`config.mk`:
```
export PLATFORM = asap7
export DESIGN_NAME = acc_sample_assembler_flat
export DESIGN_NICKNAME = d
export VERILOG_FILES = /design/src/rtl/acc_sample_assembler_if.sv /design/src/rtl/acc_sample_assembler.sv /design/src/flat_wrapper.sv
export SDC_FILE = /design/constraint.sdc
export NUM_CORES = 1
export LEC_CHECK = 0
export BUFFER_PORTS_ARGS = -buffer_cell BUFx2_ASAP7_75t_R
export CORE_UTILIZATION = 50
export CORNER = TC
export CTS_CLUSTER_DIAMETER = 50
export DETAILED_ROUTE_END_ITERATION = 12
export PLACE_DENSITY_LB_ADDON = 0.1
export REMOVE_ABC_BUFFERS = 1
export SYNTH_ARGS = -nofsm -noshare
export SYNTH_HDL_FRONTEND = slang
export SYNTH_SLANG_ARGS = --single-unit
```
`constraint.sdc`:
```
# times in ps, capacitances in fF
create_clock -name clk12M -period 310 [get_ports clk12M]
set_input_delay 15.5 -clock clk12M [delete_from_list [all_inputs] [get_ports clk12M]]
set_output_delay 15.5 -clock clk12M [all_outputs]
set_load 1 [all_outputs]
```
`src/rtl/acc_sample_assembler_if.sv`:
```
// -----------------------------------------------------------------------------
// acc_sample_assembler_if
// Purpose : groups the byte-stream input and the axis-sample output of the
//           accelerometer sample assembler into one bundle.
// Signals : byte_valid/byte_data/frame_start/nack_err  - from the I2C read engine
//           ax/ay/az/sample_valid/frame_err/frame_cnt   - to flight control
// Modports: master - byte-stream producer / sample consumer side
//           slave  - the assembler itself
// -----------------------------------------------------------------------------
interface acc_sample_assembler_if;
    logic               byte_valid;
    logic [7:0]         byte_data;
    logic               frame_start;
    logic               nack_err;
    logic signed [15:0] ax;
    logic signed [15:0] ay;
    logic signed [15:0] az;
    logic               sample_valid;
    logic               frame_err;
    logic [7:0]         frame_cnt;

    modport master (
        output byte_valid, byte_data, frame_start, nack_err,
        input  ax, ay, az, sample_valid, frame_err, frame_cnt
    );

    modport slave (
        input  byte_valid, byte_data, frame_start, nack_err,
        output ax, ay, az, sample_valid, frame_err, frame_cnt
    );
endinterface

```
`src/rtl/acc_sample_assembler.sv`:
```
// -----------------------------------------------------------------------------
// acc_sample_assembler
// Purpose : assembles the 6-byte burst (X_L X_H Y_L Y_H Z_L Z_H) from the
//           accelerometer I2C read engine into three signed 16-bit samples,
//           with resync / abort / inter-byte timeout framing checks.
// Ports   : clk12M - 12 MHz clock
//           rst    - synchronous active-high reset
//           bus    - acc_sample_assembler_if.slave (byte stream in, samples out)
// Params  : TIMEOUT_CYC - max cycles between consecutive bytes of one frame
//           LOW_FIRST   - 1: low byte of each axis first, 0: high byte first
// Option  : define ACC_AVG_EN to publish a 4-frame boxcar average per axis
//           (one extra cycle of latency, no strobe for the first 3 frames).
// -----------------------------------------------------------------------------
module acc_sample_assembler #(
    parameter int unsigned TIMEOUT_CYC = 4800,
    parameter bit          LOW_FIRST   = 1'b1
) (
    input  logic                  clk12M,
    input  logic                  rst,
    acc_sample_assembler_if.slave bus
);

    localparam int unsigned GAP_W = $clog2(TIMEOUT_CYC + 1);

    localparam logic [1:0] ST_IDLE    = 2'd0;
    localparam logic [1:0] ST_COLLECT = 2'd1;
    localparam logic [1:0] ST_PUBLISH = 2'd2;

    logic [1:0]         state_q, state_d;
    logic [2:0]         idx_q, idx_d;
    logic [GAP_W-1:0]   gap_q, gap_d;
    logic [7:0]         buf_q [5];
    logic [7:0]         buf_d [5];
    logic signed [15:0] ax_q, ax_d;
    logic signed [15:0] ay_q, ay_d;
    logic signed [15:0] az_q, az_d;
    logic               sample_valid_q, sample_valid_d;
    logic               frame_err_q, frame_err_d;
    logic [7:0]         frame_cnt_q, frame_cnt_d;

    logic [15:0]        word_x, word_y, word_z;

    // Orders one axis byte pair into a 16-bit word.
    function automatic logic [15:0] pair_word(input logic [7:0] first, input logic [7:0] second);
        return LOW_FIRST ? {second, first} : {first, second};
    endfunction

    // The sixth byte is used straight off the bus so the word is ready on its arrival edge.
    assign word_x = pair_word(buf_q[0], buf_q[1]);
    assign word_y = pair_word(buf_q[2], buf_q[3]);
    assign word_z = pair_word(buf_q[4], bus.byte_data);

`ifdef ACC_AVG_EN
    logic signed [15:0] hist_q [3][4];
    logic signed [15:0] hist_d [3][4];
    logic [2:0]         fill_q, fill_d;

    // Mean of four samples, floor rounding (arithmetic shift of the 18-bit sum).
    function automatic logic signed [15:0] avg4(input logic signed [15:0] a,
                                                input logic signed [15:0] b,
                                                input logic signed [15:0] c,
                                                input logic signed [15:0] d);
        logic signed [17:0] sum;
        sum = {{2{a[15]}}, a} + {{2{b[15]}}, b} + {{2{c[15]}}, c} + {{2{d[15]}}, d};
        return sum[17:2];
    endfunction
`endif

    // Next-state and output logic.
    always_comb begin
        state_d        = state_q;
        idx_d          = idx_q;
        gap_d          = gap_q;
        buf_d          = buf_q;
        ax_d           = ax_q;
        ay_d           = ay_q;
        az_d           = az_q;
        sample_valid_d = 1'b0;
        frame_err_d    = 1'b0;
        frame_cnt_d    = frame_cnt_q;
`ifdef ACC_AVG_EN
        hist_d         = hist_q;
        fill_d         = fill_q;

        // Output stage of the filter runs in the PUBLISH cycle, on the updated history.
        if (state_q == ST_PUBLISH) begin
            ax_d           = avg4(hist_q[0][0], hist_q[0][1], hist_q[0][2], hist_q[0][3]);
            ay_d           = avg4(hist_q[1][0], hist_q[1][1], hist_q[1][2], hist_q[1][3]);
            az_d           = avg4(hist_q[2][0], hist_q[2][1], hist_q[2][2], hist_q[2][3]);
            sample_valid_d = (fill_q == 3'd4);
            frame_cnt_d    = frame_cnt_q + 8'd1;
        end
`endif

        case (state_q)
            // PUBLISH handles incoming bytes exactly like IDLE.
            ST_IDLE, ST_PUBLISH: begin
                state_d = ST_IDLE;
                idx_d   = 3'd0;
                gap_d   = '0;
                if (bus.byte_valid && !bus.nack_err) begin
                    if (bus.frame_start) begin
                        buf_d[0] = bus.byte_data;
                        idx_d    = 3'd1;
                        state_d  = ST_COLLECT;
                    end else begin
                        frame_err_d = 1'b1;
                    end
                end
            end

            ST_COLLECT: begin
                if (bus.nack_err) begin
                    frame_err_d = 1'b1;
                    state_d     = ST_IDLE;
                    idx_d       = 3'd0;
                    gap_d       = '0;
                end else if (bus.byte_valid && bus.frame_start) begin
                    // Resync: drop the partial frame, restart with this byte.
                    frame_err_d = 1'b1;
                    buf_d[0]    = bus.byte_data;
                    idx_d       = 3'd1;
                    gap_d       = '0;
                end else if (bus.byte_valid) begin
                    gap_d = '0;
                    if (idx_q == 3'd5) begin
                        state_d = ST_PUBLISH;
                        idx_d   = 3'd0;
`ifdef ACC_AVG_EN
                        for (int a = 0; a < 3; a++) begin
                            for (int k = 3; k > 0; k--) begin
                                hist_d[a][k] = hist_q[a][k-1];
                            end
                        end
                        hist_d[0][0] = word_x;
                        hist_d[1][0] = word_y;
                        hist_d[2][0] = word_z;
                        fill_d       = (fill_q == 3'd4) ? fill_q : fill_q + 3'd1;
`else
                        ax_d           = word_x;
                        ay_d           = word_y;
                        az_d           = word_z;
                        sample_valid_d = 1'b1;
                        frame_cnt_d    = frame_cnt_q + 8'd1;
`endif
                    end else begin
                        buf_d[idx_q] = bus.byte_data;
                        idx_d        = idx_q + 3'd1;
                    end
                end else if (gap_q == GAP_W'(TIMEOUT_CYC - 1)) begin
                    // This idle cycle makes the gap TIMEOUT_CYC long: abort.
                    frame_err_d = 1'b1;
                    state_d     = ST_IDLE;
                    idx_d       = 3'd0;
                    gap_d       = '0;
                end else begin
                    gap_d = gap_q + GAP_W'(1);
                end
            end

            default: begin
                state_d = ST_IDLE;
                idx_d   = 3'd0;
                gap_d   = '0;
            end
        endcase
    end

    // State and output registers.
    always_ff @(posedge clk12M) begin
        if (rst) begin
            state_q        <= ST_IDLE;
            idx_q          <= 3'd0;
            gap_q          <= '0;
            for (int i = 0; i < 5; i++) begin
                buf_q[i] <= 8'd0;
            end
            ax_q           <= 16'sd0;
            ay_q           <= 16'sd0;
            az_q           <= 16'sd0;
            sample_valid_q <= 1'b0;
            frame_err_q    <= 1'b0;
            frame_cnt_q    <= 8'd0;
`ifdef ACC_AVG_EN
            for (int a = 0; a < 3; a++) begin
                for (int k = 0; k < 4; k++) begin
                    hist_q[a][k] <= 16'sd0;
                end
            end
            fill_q         <= 3'd0;
`endif
        end else begin
            state_q        <= state_d;
            idx_q          <= idx_d;
            gap_q          <= gap_d;
            buf_q          <= buf_d;
            ax_q           <= ax_d;
            ay_q           <= ay_d;
            az_q           <= az_d;
            sample_valid_q <= sample_valid_d;
            frame_err_q    <= frame_err_d;
            frame_cnt_q    <= frame_cnt_d;
`ifdef ACC_AVG_EN
            hist_q         <= hist_d;
            fill_q         <= fill_d;
`endif
        end
    end

    assign bus.ax           = ax_q;
    assign bus.ay           = ay_q;
    assign bus.az           = az_q;
    assign bus.sample_valid = sample_valid_q;
    assign bus.frame_err    = frame_err_q;
    assign bus.frame_cnt    = frame_cnt_q;

endmodule
```
`src/flat_wrapper.sv`:
```
// flat-port wrapper written by rule: the top's interface ports become plain ports
module acc_sample_assembler_flat 
#(
    parameter int unsigned TIMEOUT_CYC = 4800,
    parameter bit          LOW_FIRST   = 1'b1
)
  (clk12M, rst, bus_byte_valid, bus_byte_data, bus_frame_start, bus_nack_err, bus_ax, bus_ay, bus_az, bus_sample_valid, bus_frame_err, bus_frame_cnt);
  acc_sample_assembler_if bus_i ();
  input  logic clk12M;
  input  logic rst;
  input wire logic [$bits(bus_i.byte_valid)-1:0] bus_byte_valid;
  input wire logic [$bits(bus_i.byte_data)-1:0] bus_byte_data;
  input wire logic [$bits(bus_i.frame_start)-1:0] bus_frame_start;
  input wire logic [$bits(bus_i.nack_err)-1:0] bus_nack_err;
  output wire logic [$bits(bus_i.ax)-1:0] bus_ax;
  output wire logic [$bits(bus_i.ay)-1:0] bus_ay;
  output wire logic [$bits(bus_i.az)-1:0] bus_az;
  output wire logic [$bits(bus_i.sample_valid)-1:0] bus_sample_valid;
  output wire logic [$bits(bus_i.frame_err)-1:0] bus_frame_err;
  output wire logic [$bits(bus_i.frame_cnt)-1:0] bus_frame_cnt;
  assign bus_i.byte_valid = bus_byte_valid;
  assign bus_i.byte_data = bus_byte_data;
  assign bus_i.frame_start = bus_frame_start;
  assign bus_i.nack_err = bus_nack_err;
  assign bus_ax = bus_i.ax;
  assign bus_ay = bus_i.ay;
  assign bus_az = bus_i.az;
  assign bus_sample_valid = bus_i.sample_valid;
  assign bus_frame_err = bus_i.frame_err;
  assign bus_frame_cnt = bus_i.frame_cnt;
  acc_sample_assembler #(.TIMEOUT_CYC(TIMEOUT_CYC), .LOW_FIRST(LOW_FIRST)) u_core (.clk12M(clk12M), .rst(rst), .bus(bus_i));
endmodule
```
Word level (Yosys, flattened, before mapping)
Cells that the tools add are included.

Word-level logic and storage cells: 86. Register bits after elaboration: 116.

Add/subtract/negate cells: 3. Bitwise operators: 6. Equal/unequal tests: 13. Multiplexer cells: 35. Magnitude comparators: 2. Reductions and logical operators: 13.

Operators by type and width (number): 40-bit two-way mux (3); 40-bit bitwise mux (1); 32-bit two-way mux (1); 8-bit two-way mux (4); 8-bit demux with 3-bit select (1); 3-bit two-way mux (6); 8-bit one-hot mux with 2 select lines (1); 13-bit by 1-bit adder with 13-bit output (second input constant) (1); 13-bit == test (second input constant) (1); 2-bit two-way mux (6); 5-bit AND reduction (2); 1-bit two-way mux (9); 8-bit by 1-bit adder with 8-bit output (second input constant) (1); 4-bit by 3-bit inequality test with 1-bit output (second input constant) (2); 3-bit by 2-bit inequality test with 1-bit output (second input constant) (2); 3-bit one-hot mux with 2 select lines (1); 6-bit AND reduction (1); 6-bit OR reduction (1); 5-bit by 3-bit inequality test with 1-bit output (second input constant) (1); 1-bit inverter (5); 5-bit OR reduction (1); 4-bit >= comparator (second input constant) (1); 4-bit by 1-bit < comparator with 1-bit output (second input constant) (1); 2-bit inequality test (second input constant) (2); 15 further kinds (17).

Longest topological paths before layout
Gate-level depths: netlist (run 1).

Depth in word-level cells: 11. Gate-level depth with buffers: 8. Gate-level depth less buffers: 5.

Least setup slack after synthesis (run 1)
No wires, ideal clock.

Kind: register to register. From: register u_core.idx_q[2]. To: register u_core.buf_q[31] (netlist bit). Stages on the path, launching flop included: 8. Period minus slack after synthesis: 275.8 ps. Slack: 34.2 ps. Path buffers: 2. Data arrival time: 255.7 ps. Cells stage by stage: DFFHQNx1 -> INVx1 -> OR4x1 -> OR4x1 -> BUFx2 -> BUFx3 -> NAND2x1 -> OA211x2.

Cells in the longest elaborated chain, start to end: 6. Elaborated cells on any way between the ends: 10. Those cells by class: 2 x order compare; 1 x eq/ne; 3 x mux; 2 x bitwise; 2 x reduce/logical.

RTL lines: start: declaration (RTL line acc_sample_assembler.sv:30) `logic [2:0] idx_q, idx_d;`; start signal: assignment (RTL line acc_sample_assembler.sv:194) `idx_q <= idx_d;`; 3-bit inverter with 4-bit output (not written as such) (RTL line acc_sample_assembler.sv:147) `buf_d[idx_q] = bus.byte_data;`; 4-bit >= comparator (not written as such) or 4-bit by 1-bit < comparator with 1-bit output (tied branches) (RTL line acc_sample_assembler.sv:147); 1-bit logical AND (not written as such) (RTL line acc_sample_assembler.sv:147); 8-bit two-way mux (not written as such) (RTL line acc_sample_assembler.sv:147); 8-bit demux with 3-bit select (RTL line acc_sample_assembler.sv:147); 40-bit bitwise mux (RTL line acc_sample_assembler.sv:147); end signal: assignment (RTL line acc_sample_assembler.sv:196) `buf_q <= buf_d;`; end: declaration (RTL line acc_sample_assembler.sv:32) `logic [7:0] buf_q [5];`.

Parallel ways exist; a longest one is shown, timed or not. A chain may end at the register's enable or synchronous reset.

Worst setup path in the final report (run 1)
From: register u_core.idx_q[1]. To: register u_core.buf_q[39] (netlist bit).

Cells in the longest elaborated chain, start to end: 11. Elaborated cells on any way between the ends: 15. Those cells by class: 2 x order compare; 2 x eq/ne; 8 x mux; 1 x bitwise; 2 x reduce/logical.

RTL lines: 3-bit inverter with 4-bit output (not written as such) (RTL line acc_sample_assembler.sv:147); 4-bit >= comparator (not written as such) or 4-bit by 1-bit < comparator with 1-bit output (tied branches) (RTL line acc_sample_assembler.sv:147); 1-bit logical AND (not written as such) (RTL line acc_sample_assembler.sv:147); 8-bit two-way mux (not written as such) (RTL line acc_sample_assembler.sv:147); 8-bit demux with 3-bit select (RTL line acc_sample_assembler.sv:147); 40-bit bitwise mux (RTL line acc_sample_assembler.sv:147); 40-bit two-way mux (RTL line acc_sample_assembler.sv:126) `if (idx_q == 3'd5) begin`; 40-bit two-way mux (RTL line acc_sample_assembler.sv:124) `end else if (bus.byte_valid) begin`; 8-bit two-way mux (RTL line acc_sample_assembler.sv:118) `end else if (bus.byte_valid && bus.frame_start) begin`; 40-bit two-way mux (RTL line acc_sample_assembler.sv:113) `if (bus.nack_err) begin`; 8-bit one-hot mux with 2 select lines (RTL line acc_sample_assembler.sv:95) `case (state_q)`.

Parallel ways exist; a longest one is shown, timed or not. The select of a mux whose other input is x is not followed.

==> results.yml, run 1 <==
layout:
  fin_util_pct: 61.35
  seqCellArea_um2: 33.83
  areaGrowthSynthToFinish_pct: 19.88
  final_nets: 628
  final_layout_size_suffix_gt1_share_pct: 44.73
  multi_input_area_um2: 29.82
  nFillCells: 766
  antenna_cells: 0
synth:
  synth_area_um2: 70.26
  ys_warn_count: 1
  avgSynthCellArea_um2: 0.1375
  netlist.top_cell.by_area: "DFFHQNx1"
  yosysTopAreaCellShare_pct: 48.14
  ys_seq_area_share_pct: 48.14
  synth_cells: 511
  synth_flop_cell: "DFFHQNx1"
  synth.most_common_cell: "DFFHQNx1"
  synth_commonest_cells: "DFFHQNx1 (116), OA211x2 (90), INVx1 (77), NAND2x1 (77), OR3x1 (27)"
  yosysUniqueCellTypes: 29
  synth_seq_cells: 116
  synthArstFlopShare_pct: 0
  yosys-top-cells-area: "DFFHQNx1 (48%), OA211x2 (15%), NAND2x1 (9.6%)"
floorplan:
  ioPinCount: 71
  placementRows: 43
  die_w_um: 13.85
  die_height_um: 13.85
  die_area_um2: 191.9
  start_util_pct: 51.17
  coreArea_um2: 137.3
sta:
  hold_violations: 0
  fin_crit_ps: 300.1
  rsz0062_at_grt: "no"
  finalClockSkew_ps: 7.900
  slew_headroom_pct: 67.33
  max_freq_mhz: 3333
  worst_slack_ps: 9.937
  tightestPinTransition_ps: 104.5
  finalCritPeriodShare_pct: 96.79
  whs_ps: 7.675
  finalSetupViolCount: 0
  final_max_slew_viol_count: 0
worst_setup_path:
  cp.arrival_ps: 368
  critical_path_class: "reg -> reg"
  startpoint_type: "register"
  critical_path_peak_fanout: 10
  endpoint_kind: "register"
  cp.required_ps: 378
power_and_ir_drop:
  cellPowerDensity_nw_per_um2: 11680
  vdd_drop_max_uv: 4698
  leakage_nw: 86.28
clocking:
  root_buffer: "BUFx4"
  clock_sinks: 116
  cts.clk_slew.worst_paths_ps: 14
  h-tree-depth: 4
  cts_made_buffers: 17
  cts_tree: "done"
  worstSkewPairLatency_ps: 85
  post-cts-setup-buffers: 0
  clk_path_buf_depth: 2
detailed_routing:
  dr.pass1.iters: 6
  vias_per_cell: 6.757
  wl_per_cell_um: 1.767
  postRouteAntennaNets: 0
  num_vias: 4811
  drc_errors: 0
  drt_iter0_drc: 121
  wl_um: 1258
placed_design:
  gp_congestion: 0.5279
  hpwl_um: 831.2
  place_ws_ps: -1.383
  numPortBuffers: 70
job:
  max_cap_violations: 0
global_route:
  grt-ovfl-total: 0
  grt_pass1_vias: 4506
  grt_pass1_wl_um: 2078
  grt_max_degree: 49
  gr-usage-all-layers_pct: 8.395
run_status:
  status: "finished, final reports clean"
hold_path:
  holdCritPathClass: "in -> reg"
## cells by family after synthesis
kind of cell | Yosys count | share of synthesized area [%]
compound gates | 111 | 19.88
xor+xnor | 8 | 1.868
buf+inv | 115 | 9.525
flops | 116 | 48.14
simple gates | 161 | 20.59
## metrics by stage
stage	setup TNS [ps]	power (W)	std cells	instance area, um2
6_report	0	0.0009835	712	84.23
4_1_cts	0	0.0009883	711	84.14
5_1_grt	0	0.001006	712	84.23
3_5_place_dp	-4.043	0.0004880	651	76.69
3_3_place_gp	0	0.0004879	651	76.69
2_1_floorplan	-11590	0.0004762	474	67.00
## sequential cells by signal (all words and copies together), names as in the netlist
name / flops
u_core.state_q: 2
u_core.bus.ax: 16
u_core.bus.frame_cnt: 8
u_core.idx_q: 3
u_core.bus.frame_err: 1
u_core.bus.sample_valid: 1
u_core.gap_q: 13
u_core.bus.az: 16
u_core.bus.ay: 16
u_core.buf_q: 40
## path summary, 6_finish.rpt
check | startpoint | end | slack [ps] | cells after the start
worst max-delay path | u_core.idx_q[1] | u_core.buf_q[39] | 10 | 6
worst min register to register | u_core.gap_q[4] | u_core.gap_q[4] | 66 | 2
worst max register to register | u_core.idx_q[1] | u_core.buf_q[39] | 10 | 6
worst min-delay path | rst | u_core.state_q[0] | 8 | 5
## where the power goes
part / leakage, nW / switching, W / internal [W]
Combinational: 53.5 / 0.0000186 / 0.0000138
Sequential: 25.4 / 0.000000812 / 0.000449
Clock: 7.42 / 0.000172 / 0.000329
## layer usage
layer	share of wire (%)	vias to the layer above	GRT usage [%]	wire length (um)
M7	0	-	0	0
M6	0	0	0	0
M5	3.0	0	3.082	38
M4	7.3	45	3.837	92
M3	47	221	15.72	589
M2	43	2618	18.69	538
M1	-	1927	-	-
## layout make-up
| cell class | instances | share of cell area (%) |
|---|---|---|
| inverter | 78 | 4.085 |
| multi-input combinational | 280 | 35.40 |
| clock buffer | 30 | 6.180 |
| tap | 86 | 2.977 |
| sequential | 116 | 40.16 |
| timing repair buffer | 122 | 11.20 |
## critical path, cell delays in order, from the launching register on
cell      delay, ps
DFFHQNx1         55
INVx1            18
OR4x2            64
BUFx3            33
AOI22x1          43
OA211x2          44
AO31x2           24
## placed cells by master (no fill, tap or decap), types with 7 or more instances in the layout
cell type / netlist / final
AND2x2: 12 / 12
AND3x1: 16 / 16
AO31x2: 9 / 9
BUFx10: 0 / 17
BUFx2: 22 / 103
BUFx3: 11 / 17
BUFx4f: 0 / 9
DFFHQNx1: 116 / 116
INVx1: 77 / 76
NAND2x1: 77 / 77
OA211x2: 90 / 90
OR2x2: 7 / 7
OR3x1: 27 / 27
OR4x1: 9 / 8
## timing repair
action,CTS,global route
gates resized for setup,1,1
endpoints found under the hold margin,53,1
cloned,0,0
endpoints found under the setup margin,8,8
hold buffers,30,1
Power figures use the tool's default switching activity.
==> run 2, diff against run 1 <==
CELL_PAD_IN_SITES_DETAIL_PLACEMENT = 0   (was not set)
CELL_PAD_IN_SITES_GLOBAL_PLACEMENT = 1   (was not set)
CORE_UTILIZATION = 30   (was 50)
==> results.yml, run 2 (synthesized netlist as in run 1, its figures left out) <==
worst_setup_path:
  r2r_start: "u_core.state_q[1]"
  r2r_cells: 6
  critical_path_peak_fanout: 9
  critPathSlowestCell: "DFFHQNx1"
  r2r_setup_slack_ps: 13
  crit_path_max_incr_delay_ps: 61
  critical_path_class: "reg -> reg"
  startpoint_type: "register"
  cp.arrival_ps: 364
  crit_chain: "INVx1 -> OR4x2 -> OR5x1 -> BUFx3 -> NAND2x1 -> OA211x2"
  cp.required_ps: 377
  worstReg2RegEnd: "u_core.buf_q[11]"
  endpoint_kind: "register"
clocking:
  worstSkewPairLatency_ps: 82
  cts_made_buffers: 17
  clk_path_buf_depth: 2
  h-tree-depth: 4
  clock_sinks: 116
  cts.clk_slew.worst_paths_ps: 15
  root_buffer: "BUFx4"
  post-cts-setup-buffers: 0
  cts_tree: "done"
sta:
  hold_violations: 0
  max_freq_mhz: 3364
  finalSetupViolCount: 0
  finalClockSkew_ps: 5.575
  final_max_slew_viol_count: 0
  fin_crit_ps: 297.2
  tightestPinTransition_ps: 90.31
  finalCritPeriodShare_pct: 95.88
  rsz0062_at_grt: "no"
  slew_headroom_pct: 71.78
power_and_ir_drop:
  leakage_nw: 86.04
  sw_frac_of_total_pct: 20.96
  power.share.combinational_pct: 3.3
  p_seq_share_pct: 45.7
  vdd_drop_max_uv: 3441
  switchingPower_w: 0.0002060
  cellPowerDensity_nw_per_um2: 11580
  clockPowerShare_pct: 50.9
  p_int_w: 0.0007769
  finalPower_w: 0.0009830
hold_path:
  min_to: "u_core.bus.frame_err"
  holdCritPathClass: "in -> reg"
  hold_start: "bus_byte_valid"
  holdPathStages: 4
layout:
  areaGrowthSynthToFinish_pct: 20.79
  antenna_cells: 0
  layout_common_cells: "DFFHQNx1 (116), BUFx2 (103), OA211x2 (90)"
  fin_util_pct: 36.86
  final_nets: 626
  largest_register_ffs: 40
  top_register: "u_core.buf_q"
  layout_commonest_cell: "DFFHQNx1"
  final_layout_size_suffix_gt1_share_pct: 44.89
detailed_routing:
  dr.pass1.iters: 3
  num_vias: 4735
  wl_um: 1449
  drt_iter0_drc: 119
  postRouteAntennaNets: 0
  drc_errors: 0
  vias_per_cell: 6.416
  wl_per_cell_um: 1.963
global_route:
  grt-ovfl-total: 0
  grt_max_degree: 35
  gr-usage-all-layers_pct: 6.084
  grt_pass1_wl_um: 2317
  grt_pass1_vias: 4556
floorplan:
  die_w_um: 17.30
  die_height_um: 17.30
  ioPinCount: 71
  placementRows: 56
  start_util_pct: 30.52
  coreArea_um2: 230.2
  die_area_um2: 299.4
run_status:
  status: "finished, final reports clean"
placed_design:
  numPortBuffers: 70
  gp_congestion: 0.5313
  hpwl_um: 957.3
job:
  max_cap_violations: 0
run 2: changes by cell type in the layout (fill, tap and decap cells not counted), sizes merged:
| cell | delta |
|---|---|
| INV | +5 |
| BUF | -5 |
run 2: power groups by stage:
| stage | registers, W | clock network [W] | logic, W |
|---|---|---|---|
| 2_1_floorplan | 0.000463 | 0 | 0.0000135 |
| 4_1_cts | 0.000449 | 0.000509 | 0.0000328 |
| 3_5_place_dp | 0.000462 | 0 | 0.0000265 |
| 3_3_place_gp | 0.000462 | 0 | 0.0000264 |
| 6_report | 0.000449 | 0.000501 | 0.0000328 |
| 5_1_grt | 0.000449 | 0.000523 | 0.0000349 |
run 2: metal layers:
metal	up-vias	wire, um	GRT usage (%)
M1	1925	-	-
M2	2597	650	14.31
M3	169	677	11.41
M4	44	84	2.305
M5	0	37	1.833
M6	0	0	0
M7	-	0	0
run 2: cell type report:
class                   count  area (um2)
repair buffers            120       9.317
multi-input cells         280       29.83
clock inverters             5      0.3937
well taps                 112       3.266
inverters                  78       3.441
fillers                  1168       145.4
clock buffers              27       4.797
flip-flops and latches    116       33.83
run 2: how the worst max path moves through the flow:
| stage | start | end | slack (ps) |
|---|---|---|---|
| floorplan | u_core.idx_q[1] | u_core.bus.frame_cnt[0] | -242 |
| global placement | u_core.idx_q[1] | u_core.bus.ax[14] | 2 |
| detailed placement | u_core.idx_q[0] | u_core.bus.ax[14] | -1 |
| CTS | u_core.state_q[1] | u_core.bus.ay[15] | 11 |
| global route | u_core.idx_q[1] | u_core.buf_q[36] | 1 |
| finish | u_core.state_q[1] | u_core.buf_q[11] | 13 |
run 2: through the flow:
stage	std cells	area [um2]	setup WS (ps)	hold slack [ps]	TNS, ps
after floorplan	474	67.00	-242.5	10.21	-11590
after global routing	738	84.87	1.453	7.018	0
after global placement	675	77.33	1.751	45.91	0
after CTS	736	84.65	11.40	0.3045	0
final	738	84.87	12.76	9.225	0
after detailed placement	675	77.33	-0.9985	46.52	-4.909
run 2: worst max-delay path: cells and delay by family (launching register included):
family,cells,cell delay [ps]
AOI/OAI and AO/OA,1,28
DFF,1,61
and+or+nand+nor,3,134
buffers and inverters,2,54
run 2: timing repair:
item                       4_1_cts  5_1_grt
hold endpoints to repair        53        2
hold buffers                    29        2
setup endpoints to repair       31       26
cloned                           0        0
gates resized for setup          1        2
==> run 3, diff against run 2 <==
ABC_CLOCK_PERIOD_IN_PS = 310   (was not set)
BUFFER_PORTS_ARGS = -buffer_cell BUFx3_ASAP7_75t_R   (was -buffer_cell BUFx2_ASAP7_75t_R)
GPL_TIMING_DRIVEN = 0   (was not set)
==> results.yml, run 3 (synthesized netlist as in run 1, its figures left out) <==
global_route:
  grt_max_degree: 43
  grt-ovfl-total: 0
  grt_pass1_wl_um: 2274
  grt_pass1_vias: 4526
  gr-usage-all-layers_pct: 6.077
worst_setup_path:
  r2r_start: "u_core.state_q[1]"
  cp.arrival_ps: 367
  crit_start: "u_core.state_q[1]"
  crit_end: "u_core.buf_q[10]"
  startpoint_type: "register"
  endpoint_kind: "register"
  r2r_setup_slack_ps: 14
  critical_path_class: "reg -> reg"
  worstReg2RegEnd: "u_core.buf_q[10]"
  cp.required_ps: 381
  r2r_cells: 6
  critical_path_peak_fanout: 9
detailed_routing:
  wl_m4_um: 107
  vias_per_cell: 6.480
  wl_m3_um: 686
  wl_um: 1483
  m2Wirelength_um: 648
  drc_errors: 0
  postRouteAntennaNets: 0
  dr.pass1.iters: 4
  wl_per_cell_um: 2.009
  drt_iter0_drc: 66
  num_vias: 4782
sta:
  rsz0062_at_grt: "no"
  finalSetupViolCount: 0
  hold_violations: 0
  whs_ps: 5.219
  tightestPinTransition_ps: 103.3
  setup-tns-final_ps: 0
  worst_slack_ps: 14.00
  finalClockSkew_ps: 7.142
  finalCritPeriodShare_pct: 95.49
  max_freq_mhz: 3378
  final_max_slew_viol_count: 0
  slew_headroom_pct: 67.72
  fin_crit_ps: 296.0
layout:
  largest_register_ffs: 40
  layout_common_cells: "DFFHQNx1 (115), OA211x2 (90), NAND2x1 (77)"
  final_nets: 626
  final_layout_size_suffix_gt1_share_pct: 45.37
  nFillCells: 1089
  areaGrowthSynthToFinish_pct: 23.32
  multi_input_area_um2: 30.25
  antenna_cells: 0
  seqCellArea_um2: 33.84
  fin_util_pct: 37.63
  layout_commonest_cell: "DFFHQNx1"
  top_register: "u_core.buf_q"
clocking:
  root_buffer: "BUFx4"
  cts_tree: "done"
  clock_sinks: 116
  cts_made_buffers: 17
  clk_path_buf_depth: 2
  cts.clk_slew.worst_paths_ps: 14
  h-tree-depth: 4
  worstSkewPairLatency_ps: 84
job:
  max_cap_violations: 0
run_status:
  status: "finished, final reports clean"
floorplan:
  die_w_um: 17.30
  start_util_pct: 30.52
  ioPinCount: 71
  placementRows: 56
  die_height_um: 17.30
  die_area_um2: 299.4
  coreArea_um2: 230.2
placed_design:
  place_ws_ps: -128.4
  hpwl_um: 893.6
  numPortBuffers: 70
  gp_congestion: 0.5275
power_and_ir_drop:
  leakage_nw: 92.08
  cellPowerDensity_nw_per_um2: 11170
  finalPower_w: 0.0009680
  vdd_drop_max_uv: 4467
hold_path:
  holdCritPathClass: "in -> reg"
[run 3: worst max-delay path, stage by stage, from the launching register on]
cell and delay, ps:
DFFHQNx1 60, INVx1 25, OR4x2 66, OR5x2 61
BUFx6f 27, NAND2x1 13, OA211x2 27
[run 3: power by group]
| group | switching, W | internal [W] |
|---|---|---|
| Clock | 0.000188 | 0.000295 |
| Combinational | 0.0000191 | 0.0000159 |
| Sequential | 0.00000143 | 0.000448 |
| Total | 0.000208 | 0.000760 |
[run 3: worst min path at each step]
| stage | slack, ps | cells past startpoint | to | from |
|---|---|---|---|---|
| final | 5 | 5 | u_core.state_q[0] | rst |
| after floorplan | 10 | 1 | u_core.idx_q[1] | rst |
| after global routing | 2 | 5 | u_core.state_q[0] | rst |
| after CTS | 2 | 4 | u_core.bus.frame_err | bus_byte_valid |
| after global placement | 39 | 2 | u_core.idx_q[1] | rst |
| after detailed placement | 40 | 2 | u_core.state_q[0] | rst |
[run 3: area by class of cell]
| cell class | count | area share (%) |
|---|---|---|
| Clock buffer | 26 | 5.199 |
| Clock inverter | 6 | 0.5384 |
| Inverter | 78 | 3.971 |
| Multi-Input combinational cell | 283 | 34.92 |
| Sequential cell | 116 | 39.05 |
| Tap cell | 112 | 3.769 |
| Timing Repair Buffer | 117 | 12.55 |
[run 3: through the flow]
| stage | area [um2] | cells |
|---|---|---|
| final | 86.65 | 738 |
| after global routing | 86.65 | 738 |
| after CTS | 86.36 | 735 |
| after detailed placement | 77.94 | 663 |
| after global placement | 76.38 | 656 |
| after floorplan | 67.00 | 474 |
[run 3: repair_timing]
action / CTS / global route
pin swaps: 4 / 2
cloned: 2 / 1
hold endpoints to repair: 53 / 0
hold buffers: 32 / 0
resized for setup: 8 / 1
setup endpoints to repair: 80 / 29
setup buffers: 6 / 2
[run 3: metal layers]
metal,vias to the layer above,GRT usage (%),part of all wire [%]
M7,-,0,0
M6,0,0,0
M5,0,2.062,2.8
M4,41,2.591,7.2
M3,204,11.54,46
M2,2603,13.65,44
M1,1934,-,-
